## src/rtl/lpif_arb_pkg.sv

```systemverilog
// Shared types and constants for the LPIF upstream protid arbiter.
package lpif_arb_pkg;

    localparam int MAX_REQ = 4;

    typedef enum logic [1:0] {
        IDLE   = 2'd0,
        LOCKED = 2'd1
    } arb_state_e;

    // Bit positions inside arb_status: {grant_idx, state, beat_cnt, 20'h0}
    localparam int STAT_GRANT_LSB = 30;
    localparam int STAT_STATE_LSB = 28;
    localparam int STAT_BCNT_LSB  = 20;

    function automatic logic [1:0] next_idx(input logic [1:0] idx, input int num_req);
        return (int'(idx) == num_req - 1) ? 2'd0 : idx + 2'd1;
    endfunction

endpackage

```

## src/rtl/lpif_ustrm_protid_arb_if.sv

```systemverilog
// Requester-side handshake plus the shared ustrm channel driven by the arbiter.
interface lpif_ustrm_protid_arb_if #(
    parameter int NUM_REQ    = 4,
    parameter int DATA_WIDTH = 256,
    parameter int CRC_WIDTH  = 8
);
    logic [NUM_REQ-1:0]            req_valid;
    logic [NUM_REQ-1:0]            req_last;
    logic [NUM_REQ*DATA_WIDTH-1:0] req_data;
    logic [NUM_REQ*CRC_WIDTH-1:0]  req_crc;
    logic [NUM_REQ-1:0]            req_crc_valid;
    logic [NUM_REQ-1:0]            req_ready;

    logic [1:0]                    ustrm_protid;
    logic [DATA_WIDTH-1:0]         ustrm_data;
    logic                          ustrm_dvalid;
    logic [CRC_WIDTH-1:0]          ustrm_crc;
    logic                          ustrm_crc_valid;
    logic                          ustrm_valid;

    modport slave (
        input  req_valid, req_last, req_data, req_crc, req_crc_valid,
        output req_ready,
        output ustrm_protid, ustrm_data, ustrm_dvalid, ustrm_crc, ustrm_crc_valid, ustrm_valid
    );

    modport master (
        output req_valid, req_last, req_data, req_crc, req_crc_valid,
        input  req_ready,
        input  ustrm_protid, ustrm_data, ustrm_dvalid, ustrm_crc, ustrm_crc_valid, ustrm_valid
    );
endinterface

```

## src/rtl/lpif_ustrm_protid_arb_rr_pick.sv

```systemverilog
// Combinational round-robin pick: first asserted request at or after ptr, searching cyclically.
module lpif_rr_pick
    import lpif_arb_pkg::*;
#(
    parameter int NUM_REQ = 4
) (
    input  logic [NUM_REQ-1:0] req,
    input  logic [1:0]         ptr,
    output logic [1:0]         gnt_idx,
    output logic               any_req
);
    logic [MAX_REQ-1:0] req_pad;
    logic [1:0]         idx;

    assign req_pad = MAX_REQ'(req);

    // NOTE: every variable written here gets a default first so no latch is inferred.
    always_comb begin
        gnt_idx = ptr;
        any_req = 1'b0;
        idx     = ptr;
        // Walk from the farthest offset back so the nearest request after ptr wins.
        for (int off = NUM_REQ - 1; off >= 0; off--) begin
            idx = 2'((int'(ptr) + off) % NUM_REQ);
            if (req_pad[idx]) begin
                gnt_idx = idx;
                any_req = 1'b1;
            end
        end
    end
endmodule

```

## src/rtl/lpif_ustrm_protid_arb.sv

```systemverilog
// Packet-granular round-robin arbiter sharing the single LPIF upstream channel among
// up to four protocol requesters; the ustrm side has no backpressure, so req_ready is the only throttle.
module lpif_ustrm_protid_arb
    import lpif_arb_pkg::*;
#(
    parameter int NUM_REQ       = 4,
    parameter int DATA_WIDTH    = 256,
    parameter int CRC_WIDTH     = 8,
    parameter int MAX_PKT_BEATS = 64
) (
    input  logic                  clk_wr,
    input  logic                  rst_wr_n,
    input  logic                  link_active,
    lpif_ustrm_protid_arb_if.slave bus,
    output logic                  err_pkt_len,
    output logic [31:0]           arb_status
);
    arb_state_e            state_q, state_d;
    logic [1:0]            grant_q, grant_d, rr_ptr_q, rr_ptr_d, protid_q, protid_d;
    logic [7:0]            beat_cnt_q, beat_cnt_d;
    logic                  hold_q, hold_d, err_q, err_d;
    logic                  dvalid_q, dvalid_d, crc_valid_q, crc_valid_d, valid_q, valid_d;
    logic [DATA_WIDTH-1:0] data_q, data_d, sel_data;
    logic [CRC_WIDTH-1:0]  crc_q, crc_d, sel_crc;
    logic [MAX_REQ-1:0]    valid_pad, last_pad, crcv_pad, ready_pad;
    logic                  ready_en, xfer, wd_hit, pkt_done, any_req;
    logic [1:0]            pick_ptr, pick_idx;

    assign valid_pad = MAX_REQ'(bus.req_valid);
    assign last_pad  = MAX_REQ'(bus.req_last);
    assign crcv_pad  = MAX_REQ'(bus.req_crc_valid);

    // hold_q inserts the single bubble after an immediate re-grant.
    assign ready_en  = (state_q == LOCKED) && link_active && !hold_q;
    assign ready_pad = ready_en ? (MAX_REQ'(1) << grant_q) : '0;
    assign bus.req_ready = NUM_REQ'(ready_pad);

    assign xfer     = ready_en && valid_pad[grant_q];
    assign wd_hit   = xfer && !last_pad[grant_q] && (beat_cnt_q == 8'(MAX_PKT_BEATS - 1));
    assign pkt_done = xfer && (last_pad[grant_q] || wd_hit);
    assign pick_ptr = (state_q == LOCKED) ? next_idx(grant_q, NUM_REQ) : rr_ptr_q;

    lpif_rr_pick #(.NUM_REQ(NUM_REQ)) u_rr_pick (
        .req     (bus.req_valid & {NUM_REQ{link_active}}),
        .ptr     (pick_ptr),
        .gnt_idx (pick_idx),
        .any_req (any_req)
    );

    always_comb begin
        sel_data = '0;
        sel_crc  = '0;
        for (int i = 0; i < NUM_REQ; i++) begin
            if (2'(i) == grant_q) begin
                sel_data = bus.req_data[i*DATA_WIDTH +: DATA_WIDTH];
                sel_crc  = bus.req_crc[i*CRC_WIDTH +: CRC_WIDTH];
            end
        end
    end

    always_comb begin
        state_d     = state_q;
        grant_d     = grant_q;
        rr_ptr_d    = rr_ptr_q;
        beat_cnt_d  = beat_cnt_q;
        hold_d      = 1'b0;
        err_d       = err_q | wd_hit;
        protid_d    = protid_q;
        data_d      = data_q;
        crc_d       = crc_q;
        crc_valid_d = 1'b0;
        dvalid_d    = 1'b0;
        valid_d     = link_active;

        case (state_q)
            IDLE: begin
                if (any_req) begin
                    state_d    = LOCKED;
                    grant_d    = pick_idx;
                    beat_cnt_d = '0;
                end
            end
            LOCKED: begin
                if (xfer) begin
                    beat_cnt_d = (beat_cnt_q == 8'hFF) ? 8'hFF : beat_cnt_q + 8'd1;
                end
                if (pkt_done) begin
                    rr_ptr_d = pick_ptr;
                    if (any_req) begin
                        grant_d    = pick_idx;
                        beat_cnt_d = '0;
                        hold_d     = 1'b1;
                    end else begin
                        state_d = IDLE;
                    end
                end
            end
            default: state_d = IDLE;
        endcase

        if (xfer) begin
            protid_d    = grant_q;
            data_d      = sel_data;
            crc_d       = sel_crc;
            crc_valid_d = crcv_pad[grant_q];
            dvalid_d    = 1'b1;
        end
    end

    // NOTE: state registers use non-blocking assignments so every flop samples pre-edge values.
    always_ff @(posedge clk_wr) begin
        if (!rst_wr_n) begin
            state_q     <= IDLE;
            grant_q     <= '0;
            rr_ptr_q    <= '0;
            beat_cnt_q  <= '0;
            hold_q      <= 1'b0;
            err_q       <= 1'b0;
            protid_q    <= '0;
            data_q      <= '0;
            crc_q       <= '0;
            crc_valid_q <= 1'b0;
            dvalid_q    <= 1'b0;
            valid_q     <= 1'b0;
        end else begin
            state_q     <= state_d;
            grant_q     <= grant_d;
            rr_ptr_q    <= rr_ptr_d;
            beat_cnt_q  <= beat_cnt_d;
            hold_q      <= hold_d;
            err_q       <= err_d;
            protid_q    <= protid_d;
            data_q      <= data_d;
            crc_q       <= crc_d;
            crc_valid_q <= crc_valid_d;
            dvalid_q    <= dvalid_d;
            valid_q     <= valid_d;
        end
    end

    assign bus.ustrm_protid    = protid_q;
    assign bus.ustrm_data      = data_q;
    assign bus.ustrm_dvalid    = dvalid_q;
    assign bus.ustrm_crc       = crc_q;
    assign bus.ustrm_crc_valid = crc_valid_q;
    assign bus.ustrm_valid     = valid_q;
    assign err_pkt_len         = err_q;

    always_comb begin
        arb_status = '0;
        arb_status[STAT_GRANT_LSB +: 2] = grant_q;
        arb_status[STAT_STATE_LSB +: 2] = state_q;
        arb_status[STAT_BCNT_LSB  +: 8] = beat_cnt_q;
    end
endmodule

```

## src/flat_wrapper.sv

```systemverilog
// flat-port wrapper written by rule: the top's interface ports become plain ports
module lpif_ustrm_protid_arb_flat import lpif_arb_pkg::*;
#(
    parameter int NUM_REQ       = 4,
    parameter int DATA_WIDTH    = 256,
    parameter int CRC_WIDTH     = 8,
    parameter int MAX_PKT_BEATS = 64
)
  (clk_wr, rst_wr_n, link_active, err_pkt_len, arb_status, bus_req_valid, bus_req_last, bus_req_data, bus_req_crc, bus_req_crc_valid, bus_req_ready, bus_ustrm_protid, bus_ustrm_data, bus_ustrm_dvalid, bus_ustrm_crc, bus_ustrm_crc_valid, bus_ustrm_valid);
  lpif_ustrm_protid_arb_if #(.NUM_REQ(NUM_REQ), .DATA_WIDTH(DATA_WIDTH), .CRC_WIDTH(CRC_WIDTH)) bus_i ();
  input  logic clk_wr;
  input  logic rst_wr_n;
  input  logic link_active;
  output logic err_pkt_len;
  output logic [31:0] arb_status;
  input wire logic [$bits(bus_i.req_valid)-1:0] bus_req_valid;
  input wire logic [$bits(bus_i.req_last)-1:0] bus_req_last;
  input wire logic [$bits(bus_i.req_data)-1:0] bus_req_data;
  input wire logic [$bits(bus_i.req_crc)-1:0] bus_req_crc;
  input wire logic [$bits(bus_i.req_crc_valid)-1:0] bus_req_crc_valid;
  output wire logic [$bits(bus_i.req_ready)-1:0] bus_req_ready;
  output wire logic [$bits(bus_i.ustrm_protid)-1:0] bus_ustrm_protid;
  output wire logic [$bits(bus_i.ustrm_data)-1:0] bus_ustrm_data;
  output wire logic [$bits(bus_i.ustrm_dvalid)-1:0] bus_ustrm_dvalid;
  output wire logic [$bits(bus_i.ustrm_crc)-1:0] bus_ustrm_crc;
  output wire logic [$bits(bus_i.ustrm_crc_valid)-1:0] bus_ustrm_crc_valid;
  output wire logic [$bits(bus_i.ustrm_valid)-1:0] bus_ustrm_valid;
  assign bus_i.req_valid = bus_req_valid;
  assign bus_i.req_last = bus_req_last;
  assign bus_i.req_data = bus_req_data;
  assign bus_i.req_crc = bus_req_crc;
  assign bus_i.req_crc_valid = bus_req_crc_valid;
  assign bus_req_ready = bus_i.req_ready;
  assign bus_ustrm_protid = bus_i.ustrm_protid;
  assign bus_ustrm_data = bus_i.ustrm_data;
  assign bus_ustrm_dvalid = bus_i.ustrm_dvalid;
  assign bus_ustrm_crc = bus_i.ustrm_crc;
  assign bus_ustrm_crc_valid = bus_i.ustrm_crc_valid;
  assign bus_ustrm_valid = bus_i.ustrm_valid;
  lpif_ustrm_protid_arb #(.NUM_REQ(NUM_REQ), .DATA_WIDTH(DATA_WIDTH), .CRC_WIDTH(CRC_WIDTH), .MAX_PKT_BEATS(MAX_PKT_BEATS)) u_core (.clk_wr(clk_wr), .rst_wr_n(rst_wr_n), .link_active(link_active), .bus(bus_i), .err_pkt_len(err_pkt_len), .arb_status(arb_status));
endmodule
```

## config.mk

```make
export PLATFORM = ihp-sg13g2
export DESIGN_NAME = lpif_ustrm_protid_arb_flat
export DESIGN_NICKNAME = d
export VERILOG_FILES = /design/src/rtl/lpif_arb_pkg.sv /design/src/rtl/lpif_ustrm_protid_arb_if.sv /design/src/rtl/lpif_ustrm_protid_arb_rr_pick.sv /design/src/rtl/lpif_ustrm_protid_arb.sv /design/src/flat_wrapper.sv
export SDC_FILE = /design/constraint.sdc
export NUM_CORES = 1
export LEC_CHECK = 0
export ABC_AREA = 1
export BUFFER_PORTS_ARGS = -buffer_cell sg13g2_buf_4
export CAP_MARGIN = 20
export CORE_AREA = 18 18 450 453
export CTS_CLUSTER_SIZE = 4
export DETAILED_ROUTE_END_ITERATION = 12
export DIE_AREA = 0 0 468 471
export GPL_ROUTABILITY_DRIVEN = 0
export PLACE_DENSITY = 0.38
export SLEW_MARGIN = 20
export SYNTH_ARGS = -nofsm -noshare
export SYNTH_HDL_FRONTEND = slang
export SYNTH_SLANG_ARGS = --single-unit
```

## constraint.sdc

```tcl
create_clock -name clk_wr -period 1.4 [get_ports clk_wr]
set_input_delay 0.07 -clock clk_wr [delete_from_list [all_inputs] [get_ports clk_wr]]
set_output_delay 0.07 -clock clk_wr [all_outputs]
set_load 0.005 [all_outputs]
```

==> summary.txt, run 1 <==
Drt
  • Wirelength per Cell: ~46 um
  • Drc violations: 0
  • Routed WL: between 200000 and 250000 um
  • Metal4 wire length: approximately 5500 um
  • DRT iter0 DRCs: between 1.5k and 2k
  • WL Metal2: 108700 um
  • Drt via density: between 5 and 6
  • Antenna-violating nets left: 0
  • DRT Pass-1 Iters: 5
  • Routed via count: ~25k
  • WL Metal3: 92260 um

Timing
  • Final Hold Fails: 0
  • Tightest Pin Transition: 0.3329 ns
  • Fin worst setup slack: -0.03752 ns
  • Hold slack: about 0.057 ns
  • Pins over their slew limit: 0
  • F_max: just under 700 MHz
  • Final setup fails: 5
  • Unrepaired setup endpoints after global routing: yes
  • Worst slew margin relative to its limit: 0.8672
  • Min Clock Period, post-route: about 1.4 ns
  • Max-fanout violation count: 1
  • Fin crit share: 1.027
  • Skew final: ~0.011 ns

Placement
  • Placed insts: between 3k and 4k
  • Post-DP HPWL: ~180000 um
  • # port buffers: 1355

Clock network
  • Clock sinks: approximately 280
  • H-Tree Depth: 4
  • Clock Latency Late Sink: between 0.3 and 0.4 ns
  • Clock buffer count from CTS: 88
  • CTS tree: built
  • Clock buffer depth: 3
  • Clock transition at the registers of the reported paths: ~0.030 ns
  • Clk root buf: buf_16

Critical path
  • Slowest library cell on the worst path: dfrbpq_2
  • Setup CP Type: reg2reg
  • WP data arrival: about 1.7 ns
  • Startpoint types: register
  • Critical Path Max Stage Delay: approximately 0.21 ns
  • Critical path fanouts, max: 7
  • Crit end category: register
  • Cells along the critical path: buf_1 > nor2_2 > nand2_2 > nand2_2 > nor2_2 > buf_2 > nor3_2 > nand4_1 > nand2_2 > nand2_2 > a21oi_2 > inv_2 > nand2_2 > nor2b_2
  • Most used cell, CP: nand2_2
  • Crit path required time: between 1.5 and 2 ns

GRT
  • Largest net degree at the start of global routing: 17
  • First-pass GRT wire length: 268800 um
  • Initial antenna violation count: 2
  • Total GRT Usage: 0.1162
  • Number of global-route vias before repair: 26.50k
  • Overflow after GRT: 0

Floorplan
  • Die H: 471 um
  • Core area: 0.1860 sq mm
  • Die width: about 470 um
  • Starting Density: 0.1602
  • DIE AREA: between 0.2 and 0.25 sq mm
  • Num rows: approximately 110
  • IO Count: 1377
  • Tapcell count: 0

Cells and area
  • Non-filler cells, final: about 4.4k
  • FILL cells: 11.90k
  • Syn-to-layout area delta: 136.0%
  • Multi-input gate area: about 0.016 sq mm
  • FF/Latch Area: around 0.014 sq mm
  • Fraction of layout cells with a size suffix above 1: 0.4796
  • Layout net count: 5507
  • Util after Layout: 0.3782
  • Antenna Cells: 0

Power and ir drop
  • Part of the power in registers: 0.300
  • Switch share: 0.2793
  • Max rail drop VDD: 18.35 mV
  • Static leakage: 7966 nW
  • Net switching power: roughly 0.012 W
  • Internal: just over 0.03 W
  • Clock power frac: 0.330
  • Cell Pwr Density: a little under 600 mW/mm^2
  • Final total power: 0.04189 W
  • Comb power frac: 0.370

Logic synthesis
  • Netlist cell types: 29
  • Register area share after synthesis: 0.4673
  • #FFs+latches synth: 284
  • Synth area leader: dfrbpq_1
  • Ys Warns: 1
  • Post-synth top area share: 0.4673
  • Cell count after synthesis: around 2.0k
  • Syn avg cell area: ~15 sq um
  • Top_reg_cell synth: dfrbpq_1
  • Synthesized cell area: roughly 0.030 sq mm
  • Top post-synthesis cells by area: dfrbpq_1 47%, a22oi_1 19%, a21oi_1 17%

Outcome
  • Failing checks: fanout limit, setup timing
  • Status: complete, but fails checks

Flow run
  • Max Cap Viol: 0

Worst hold path
  • Worst Hold Class: in2reg
## path summary, 6_finish.rpt
path	startpoint	endpoint	slack (ns)	depth (start not counted)
max	u_core.grant_q[0]$_SDFFE_PN0P_	u_core.grant_q[0]$_SDFFE_PN0P_	-0.04	14
min	bus_req_data[757]	u_core.bus.ustrm_data[245]$_SDFFE_PN0P_	0.06	5
max reg2reg	u_core.grant_q[0]$_SDFFE_PN0P_	u_core.grant_q[0]$_SDFFE_PN0P_	-0.04	14
min reg2reg	u_core.rr_ptr_q[0]$_SDFFE_PN0P_	u_core.rr_ptr_q[0]$_SDFFE_PN0P_	0.29	2
## layout make-up
| class | instances | share of cell area |
|---|---|---|
| tie cells | 305 | 0.03148 |
| inverters | 33 | 0.003122 |
| multi-input cells | 1478 | 0.2217 |
| clock buffers | 97 | 0.06257 |
| flip-flops and latches | 284 | 0.1979 |
| repair buffers | 2246 | 0.4832 |
## flip-flops by register name, indices dropped and copies added (netlist names)
signal and cells:
u_core.bus.ustrm_data 256, u_core.bus.ustrm_valid 1, u_core.err_pkt_len 1, u_core.bus.ustrm_protid 2
u_core.bus.ustrm_crc_valid 1, u_core.grant_q 2, u_core.beat_cnt_q 8, u_core.bus.ustrm_dvalid 1
u_core.rr_ptr_q 2, u_core.bus.ustrm_crc 8, u_core.hold_q 1, u_core.state_q 1
## cell families (layout without fill, tap and decap cells)
kind of cell,Yosys count,in the layout,synth area share
AO/OA/AOI/OAI,1092,1092,0.3647
buffers and inverters,271,2376,0.07014
flip-flops,284,284,0.4673
other,2,305,0.0004875
AND/OR/NAND/NOR,386,386,0.09733
## cells in the final DEF, fill, tap and decap left out, types with 15 or more instances in the layout
cell and count:
a21oi_1 248, nand2_1 55, a21oi_2 297, buf_16 160
o21ai_1 15, buf_1 224, nand3_1 16, nor2_2 40
buf_2 97, dlygate4sd3_1 360, nand2_2 18, nor2_1 244
tiehi 284, dfrbpq_1 281, tielo 21, inv_1 23
buf_4 1399, a22oi_1 531, buf_8 103
## synthesized netlist by cell type, types with 2 or more instances
cell type and n:
nand2b_1 2, inv_2 6, nand3_1 16, nor3_1 4, dfrbpq_1 284, o21ai_1 15
buf_1 182, buf_2 51, nor2_1 282, inv_1 26, a21oi_1 544, a22oi_1 531
buf_8 4, nor2_2 2, nand2_2 5, nand2_1 68
## critical path, delay by kind of cell, from the launching register on
kind | cells | cell delay [ns]
buf+inv | 3 | 0.22
simple gates | 10 | 0.76
compound gates | 1 | 0.13
flops | 1 | 0.21
## metrics by stage
step           area, sq um  setup TNS (ns)  worst slack, ns
2_1_floorplan        31990               0          0.06265
3_3_place_gp         55400          -15.33          -0.2058
3_5_place_dp         55450          -35.54          -0.4876
4_1_cts              66040        -0.02809         -0.02363
5_1_grt              70320          -8.441          -0.1888
6_report             70320        -0.08140         -0.03752
## metal layers
layer   vias to the layer above  GRT usage  part of all wire
Metal5                        -          0           0.00045
Metal4                        8  0.0007178             0.027
Metal3                      567     0.1899              0.45
Metal2                    12130     0.2834              0.53
Metal1                    12400          -                 -
## repair_timing
| item | CTS | global route |
|---|---|---|
| hold buffers | 358 | 2 |
| setup endpoints to repair | 276 | 246 |
| pin swaps | 11 | 67 |
| setup buffers | 7 | 36 |
| hold endpoints to repair | 156 | 2 |
| gates resized for setup | 66 | 558 |
## power by group through the flow
stage	Combinational [W]	Clock (W)	Sequential, W
2_1_floorplan	0.00449	0	0.0125
3_3_place_gp	0.0124	0	0.0126
3_5_place_dp	0.0123	0	0.0126
4_1_cts	0.0133	0.0140	0.0126
5_1_grt	0.0166	0.0144	0.0126
6_report	0.0155	0.0138	0.0126
Power figures use the tool's default switching activity.
==> run 2: changes to the inputs <==
--- a/config.mk
+++ b/config.mk
@@ -13,7 +13,9 @@
 export DETAILED_ROUTE_END_ITERATION = 12
 export DIE_AREA = 0 0 468 471
 export GPL_ROUTABILITY_DRIVEN = 0
+export MAX_ROUTING_LAYER = Metal4
 export PLACE_DENSITY = 0.38
+export SETUP_SLACK_MARGIN = 0.02
 export SLEW_MARGIN = 20
 export SYNTH_ARGS = -nofsm -noshare
 export SYNTH_HDL_FRONTEND = slang
==> run 2 against run 1 <==
- final area is 1.6% higher
- register-to-register slack better by 0.04 ns
- sequential cell count is the same
- worst setup slack improved by 0.040 ns
- clock power about the same
- maximum frequency increased by 2.9%
- the run ends with fanout limit unresolved
- core utilization increased by 0.62 points
- total power up 1.4%
==> summary.txt, run 2 (same netlist as run 1, synthesis figures left out) <==
Clock network
  • Clock sinks: roughly 280
  • H-Tree Depth: 4
  • CTS tree: built
  • Clk root buf: buf_16
  • Clock transition at the registers of the reported paths: approximately 0.02 ns
  • Clock buffer depth: 3
  • Clock Latency Late Sink: ~0.33 ns
  • Clock buffer count from CTS: roughly 90

Cells and area
  • Max reg flops: between 200 and 300
  • Multi-input gate area: 0.01565 sq mm
  • Syn-to-layout area delta: 139.9%
  • Commonest non-fill, non-tap cells in the layout: 1402 x buf_4, 531 x a22oi_1, 363 x dlygate4sd3_1, 306 x a21oi_2, 284 x tiehi
  • FF/Latch Area: roughly 0.014 sq mm
  • Layout net count: around 5.5k
  • Util after Layout: 0.3844
  • Fraction of layout cells with a size suffix above 1: 0.4856
  • Commonest non-fill, non-tap cell in the layout: buf_4
  • FILL cells: 11.82k

Timing
  • Pins over their slew limit: 0
  • Max-fanout violation count: 1
  • Min Clock Period, post-route: approximately 1.4 ns
  • Skew final: around 0.011 ns
  • Tightest Pin Transition: approximately 0.32 ns
  • Final Hold Fails: 0
  • Final setup fails: 0
  • Worst slew margin relative to its limit: 0.8720
  • F_max: ~720 MHz
  • Unrepaired setup endpoints after global routing: yes
  • Fin crit share: 0.9981

Floorplan
  • DIE AREA: 0.2204 sq mm
  • Starting Density: 0.1602
  • Core area: around 0.19 sq mm
  • Tapcell count: 0
  • IO Count: 1377
  • Die H: 471 um
  • Num rows: about 110
  • Die width: 468 um

Drt
  • Wirelength per Cell: roughly 46 um
  • Drt via density: between 5 and 6
  • Antenna-violating nets left: 0
  • DRT Pass-1 Iters: 5
  • Drc violations: 0
  • DRT iter0 DRCs: around 1.5k
  • Routed via count: 25.38k
  • Routed WL: ~210000 um

Power and ir drop
  • Static leakage: between 7000 and 8000 nW
  • Final total power: 0.04246 W
  • Cell Pwr Density: between 500 and 600 mW/mm^2
  • Max rail drop VDD: roughly 13 mV

Worst hold path
  • Worst Hold Class: in2reg
  • Hold path start: bus_req_data[311]
  • Hold Path End: u_core.bus.ustrm_data[55]$_SDFFE_PN0P_
  • Hold path depth: 5

Flow run
  • Max Cap Viol: 0

GRT
  • Largest net degree at the start of global routing: 17
  • Initial antenna violation count: 2
  • Number of global-route vias before repair: 26.78k
  • First-pass GRT wire length: ~270000 um
  • Total GRT Usage: 0.1607
  • Overflow after GRT: 0

Critical path
  • Startpoint types: register
  • Reg2Reg Launch Point: u_core.grant_q[0]$_SDFFE_PN0P_
  • Critical path fanouts, max: 7
  • Crit path from: u_core.grant_q[0]$_SDFFE_PN0P_
  • FF-to-FF setup slack: roughly 0.0027 ns
  • Crit path required time: roughly 1.6 ns
  • Crit end category: register
  • R2R cell count: 13
  • FF-to-FF End: u_core.grant_q[0]$_SDFFE_PN0P_
  • WP data arrival: between 1.5 and 2 ns
  • Setup CP Type: reg2reg

Placement
  • # port buffers: 1355
  • Post-DP HPWL: 180400 um

Outcome
  • Failing checks: fanout limit
  • Status: complete, but fails checks
## run 2: changes by cell type in the layout (fill, tap and decap cells not counted), moves of 7 or more
| cell | before | now |
|---|---|---|
| buf_16 | 160 | 182 |
| a21oi_1 | 248 | 239 |
| a21oi_2 | 297 | 306 |
| nand2_1 | 55 | 48 |
| nand2_2 | 18 | 25 |
## run 2: layout make-up
| type | instances | area share |
|---|---|---|
| diodes | 2 | 0.0001523 |
| clock buffers | 97 | 0.06156 |
| inverters | 33 | 0.003072 |
| multi-input cells | 1478 | 0.2190 |
| flip-flops and latches | 284 | 0.1947 |
| tie cells | 305 | 0.03097 |
| repair buffers | 2272 | 0.4905 |
## run 2: critical path: stages, from the launching register on
cell and delay (ns):
dfrbpq_2 0.23, nor2_2 0.11, nand2_2 0.07, nand2_2 0.04
nor2_2 0.04, buf_2 0.08, nor3_2 0.11, nand4_1 0.17
nand2_2 0.06, nand2_2 0.07, a21oi_2 0.13, inv_2 0.04
nand2_1 0.03, nor2b_2 0.09
## run 2: per-layer routing
| layer | track usage | routed length, um | up-vias |
|---|---|---|---|
| Metal1 | - | - | 12460 |
| Metal3 | 0.1898 | 92680 | 554 |
| Metal4 | 0.001983 | 5353 | 0 |
| Metal5 | - | 0 | - |
| Metal2 | 0.2827 | 109100 | 12370 |
## run 2: where the power goes
part | internal (W) | switching [W] | total (W)
Combinational | 0.00849 | 0.00760 | 0.0161
Sequential | 0.0122 | 0.000417 | 0.0126
Clock | 0.0100 | 0.00377 | 0.0138
## run 2: timing repair
action	4_1_cts	5_1_grt
resized for setup	96	614
endpoints found under the hold margin	156	5
pin swaps	17	103
setup buffers	11	56
endpoints found under the setup margin	278	268
hold buffers	358	5
## run 2: worst max path at each step
stage                                                    endpoint  cells past startpoint
final                              u_core.grant_q[0]$_SDFFE_PN0P_                     13
after detailed placement  u_core.bus.ustrm_data[178]$_SDFFE_PN0P_                     12
after global routing               u_core.grant_q[0]$_SDFFE_PN0P_                     13
after floorplan                    u_core.grant_q[0]$_SDFFE_PN0P_                     14
after CTS                 u_core.bus.ustrm_data[223]$_SDFFE_PN0P_                     14
after global placement       u_core.bus.ustrm_crc[7]$_SDFFE_PN0P_                     10
## run 2: per-stage QoR
stage	setup WS, ns	area, sq um	setup TNS [ns]	std cells	hold WS (ns)
3_3_place_gp	-0.2058	55400	-15.33	3945	0.2565
3_5_place_dp	-0.4876	55450	-35.54	3952	0.2549
5_1_grt	-0.1352	71470	-8.293	4471	-0.004744
6_report	0.002659	71470	0	4471	0.06379
4_1_cts	0.003716	66270	0	4416	0.00001965
2_1_floorplan	0.06265	31990	0	2338	0.2106
==> run 3: changes to the inputs <==
--- a/config.mk
+++ b/config.mk
@@ -15,7 +15,6 @@
 export GPL_ROUTABILITY_DRIVEN = 0
 export MAX_ROUTING_LAYER = Metal4
 export PLACE_DENSITY = 0.38
-export SETUP_SLACK_MARGIN = 0.02
 export SLEW_MARGIN = 20
 export SYNTH_ARGS = -nofsm -noshare
 export SYNTH_HDL_FRONTEND = slang
==> run 3 against run 2 <==
- the run still ends with fanout limit unresolved
- worst setup slack better by 0.011 ns
- total power decreased by 3.5%
- sequential power is essentially flat
- first-iteration DRC count is 0.27% lower
- sequential share of layout area up 0.83 points
- critical path depth up 2
- largest cell class unchanged
==> summary.txt, run 3 (same netlist as run 1, synthesis figures left out) <==
Power and ir drop
  • Max rail drop VDD: about 17 mV
  • Switch share: 0.2773
  • Internal: 0.02959 W
  • Static leakage: between 8000 and 9000 nW
  • Part of the power in registers: 0.307
  • Comb power frac: 0.357
  • Clock power frac: 0.336
  • Net switching power: approximately 0.011 W
  • Cell Pwr Density: 597.3 mW/mm^2

Floorplan
  • Core area: 0.1860 sq mm
  • Num rows: roughly 110
  • Starting Density: 0.1602
  • Tapcell count: 0
  • DIE AREA: between 0.2 and 0.25 sq mm
  • Die H: 471 um
  • Die width: around 470 um
  • IO Count: ~1.4k

Cells and area
  • Commonest non-fill, non-tap cell in the layout: buf_4
  • Layout net count: 5495
  • Max reg flops: roughly 260
  • Fraction of layout cells with a size suffix above 1: 0.4475
  • Syn-to-layout area delta: 130.1%
  • Util after Layout: 0.3687
  • Post-route cell area: approximately 0.069 sq mm
  • Commonest non-fill, non-tap cells in the layout: 1401 x buf_4, 531 x a22oi_1, 362 x a21oi_1, 360 x dlygate4sd3_1, 284 x tiehi

Worst hold path
  • Hold Path End: u_core.bus.ustrm_data[245]$_SDFFE_PN0P_
  • Hold path start: bus_req_data[757]
  • Worst Hold Class: in2reg
  • Hold path depth: 5

Critical path
  • Most used cell, CP: nand2_1
  • Setup CP Type: reg2reg
  • Cells along the critical path: inv_4 > nand2_2 > nand2_2 > buf_2 > o21ai_1 > nand3_1 > nand2_1 > nand2_1 > nand2_2 > nand2_1 > nand2_1 > nand2_1 > nand2_1 > nand2_2 > nor2b_2
  • Critical Path Max Stage Delay: between 0.2 and 0.25 ns
  • Startpoint types: register
  • R2R cell count: 15
  • Reg2Reg Launch Point: u_core.grant_q[0]$_SDFFE_PN0P_
  • FF-to-FF setup slack: approximately 0.014 ns
  • FF-to-FF End: u_core.grant_q[0]$_SDFFE_PN0P_
  • WP data arrival: approximately 1.6 ns
  • Slowest library cell on the worst path: dfrbpq_2
  • Crit end category: register
  • Crit path required time: between 1.5 and 2 ns
  • Critical path fanouts, max: 7

Timing
  • Tightest Pin Transition: ~0.33 ns
  • Skew final: roughly 0.007 ns
  • F_max: about 720 MHz
  • Worst slew margin relative to its limit: 0.8680
  • Final Hold Fails: 0
  • Pins over their slew limit: 0
  • Max-fanout violation count: 1
  • Unrepaired setup endpoints after global routing: yes
  • Fin crit share: 0.9901
  • Min Clock Period, post-route: 1.386 ns
  • Final setup fails: 0
  • Fin worst setup slack: roughly 0.014 ns
  • Final setup TNS: 0 ns

Drt
  • Antenna-violating nets left: 0
  • WL Metal2: between 100000 and 150000 um
  • Wirelength per Cell: ~47 um
  • DRT Pass-1 Iters: 5
  • Routed WL: around 210000 um
  • WL Metal3: ~93000 um
  • Drc violations: 0
  • Metal4 wire length: about 5400 um
  • Routed via count: ~25k
  • Drt via density: 5.688
  • DRT iter0 DRCs: roughly 1.5k

Clock network
  • Clock Latency Late Sink: around 0.33 ns
  • Clock sinks: 284
  • Clk root buf: buf_16
  • Clock buffer depth: 3
  • CTS tree: built
  • Clock transition at the registers of the reported paths: 0.03 ns
  • Clock buffer count from CTS: 88
  • H-Tree Depth: 4

Outcome
  • Failing checks: fanout limit
  • Status: complete, but fails checks

GRT
  • Initial antenna violation count: 2
  • First-pass GRT wire length: about 270000 um
  • Number of global-route vias before repair: 26.75k
  • Total GRT Usage: 0.1606
  • Overflow after GRT: 0
  • Largest net degree at the start of global routing: 17

Placement
  • DP Worst Slack: -0.4876 ns
  • # port buffers: 1355
  • Post-DP HPWL: ~180000 um
  • Placement Cell Area: between 0.05 and 0.06 sq mm

Flow run
  • Max Cap Viol: 0
run 3: cell types whose count changed in the layout (fill, tap and decap cells not counted), sizes merged:
cell         previous run  this run
buf                  2006      1971
dlygate4sd3           363       360
run 3: how the worst max path moves through the flow:
| stage | from | endpoint | depth (start not counted) |
|---|---|---|---|
| finish | u_core.grant_q[0]$_SDFFE_PN0P_ | u_core.grant_q[0]$_SDFFE_PN0P_ | 15 |
| floorplan | u_core.grant_q[1]$_SDFFE_PN0P_ | u_core.grant_q[0]$_SDFFE_PN0P_ | 14 |
| global route | u_core.grant_q[0]$_SDFFE_PN0P_ | u_core.beat_cnt_q[2]$_SDFFE_PN0P_ | 13 |
| global placement | u_core.grant_q[1]$_SDFFE_PN0P_ | u_core.bus.ustrm_crc[7]$_SDFFE_PN0P_ | 10 |
| CTS | u_core.grant_q[0]$_SDFFE_PN0P_ | u_core.grant_q[0]$_SDFFE_PN0P_ | 15 |
| detailed placement | u_core.grant_q[0]$_SDFFE_PN0P_ | u_core.bus.ustrm_data[178]$_SDFFE_PN0P_ | 12 |
run 3: metal layers:
metal,vias up,global-route usage,share of wire
Metal4,0,0.001983,0.026
Metal2,12300,0.2825,0.53
Metal5,-,-,0
Metal3,549,0.1898,0.45
Metal1,12370,-,-
run 3: final cells by class:
| class | count | area (sq um) |
|---|---|---|
| Sequential cell | 284 | 13920 |
| Inverter | 33 | 215.9 |
| Fill cell | 12000 | 117400 |
| Clock buffer | 97 | 4400 |
| Antenna cell | 2 | 10.89 |
| Tie cell | 305 | 2214 |
| Timing Repair Buffer | 2234 | 32890 |
| Multi-Input combinational cell | 1478 | 14920 |
run 3: worst max-delay path, delay by kind of cell (launching register included):
kind	cells	cell delay, ns
AOI/OAI and AO/OA	1	0.17
buffers and inverters	2	0.16
DFF	1	0.24
and+or+nand+nor	12	0.70
run 3: power by group through the flow:
| stage | clock network [W] | logic, W | registers [W] |
|---|---|---|---|
| global route | 0.0144 | 0.0157 | 0.0126 |
| floorplan | 0 | 0.00449 | 0.0125 |
| finish | 0.0138 | 0.0146 | 0.0126 |
| detailed placement | 0 | 0.0123 | 0.0126 |
| global placement | 0 | 0.0124 | 0.0126 |
| CTS | 0.0140 | 0.0133 | 0.0126 |
run 3: repair_timing:
item / 4_1_cts / 5_1_grt
hold endpoints to repair: 156 / 2
hold buffers: 358 / 2
setup endpoints to repair: 276 / 247
pin swaps: 11 / 65
setup buffers: 7 / 20
gates resized for setup: 66 / 343
run 3: through the flow:
| stage | hold WS, ns | cells | total power (W) |
|---|---|---|---|
| floorplan | 0.2106 | 2338 | 0.01695 |
| global placement | 0.2565 | 3945 | 0.02497 |
| detailed placement | 0.2549 | 3952 | 0.02492 |
| CTS | 0.00001876 | 4412 | 0.03976 |
| global route | 0.003192 | 4433 | 0.04275 |
| finish | 0.05897 | 4433 | 0.04095 |
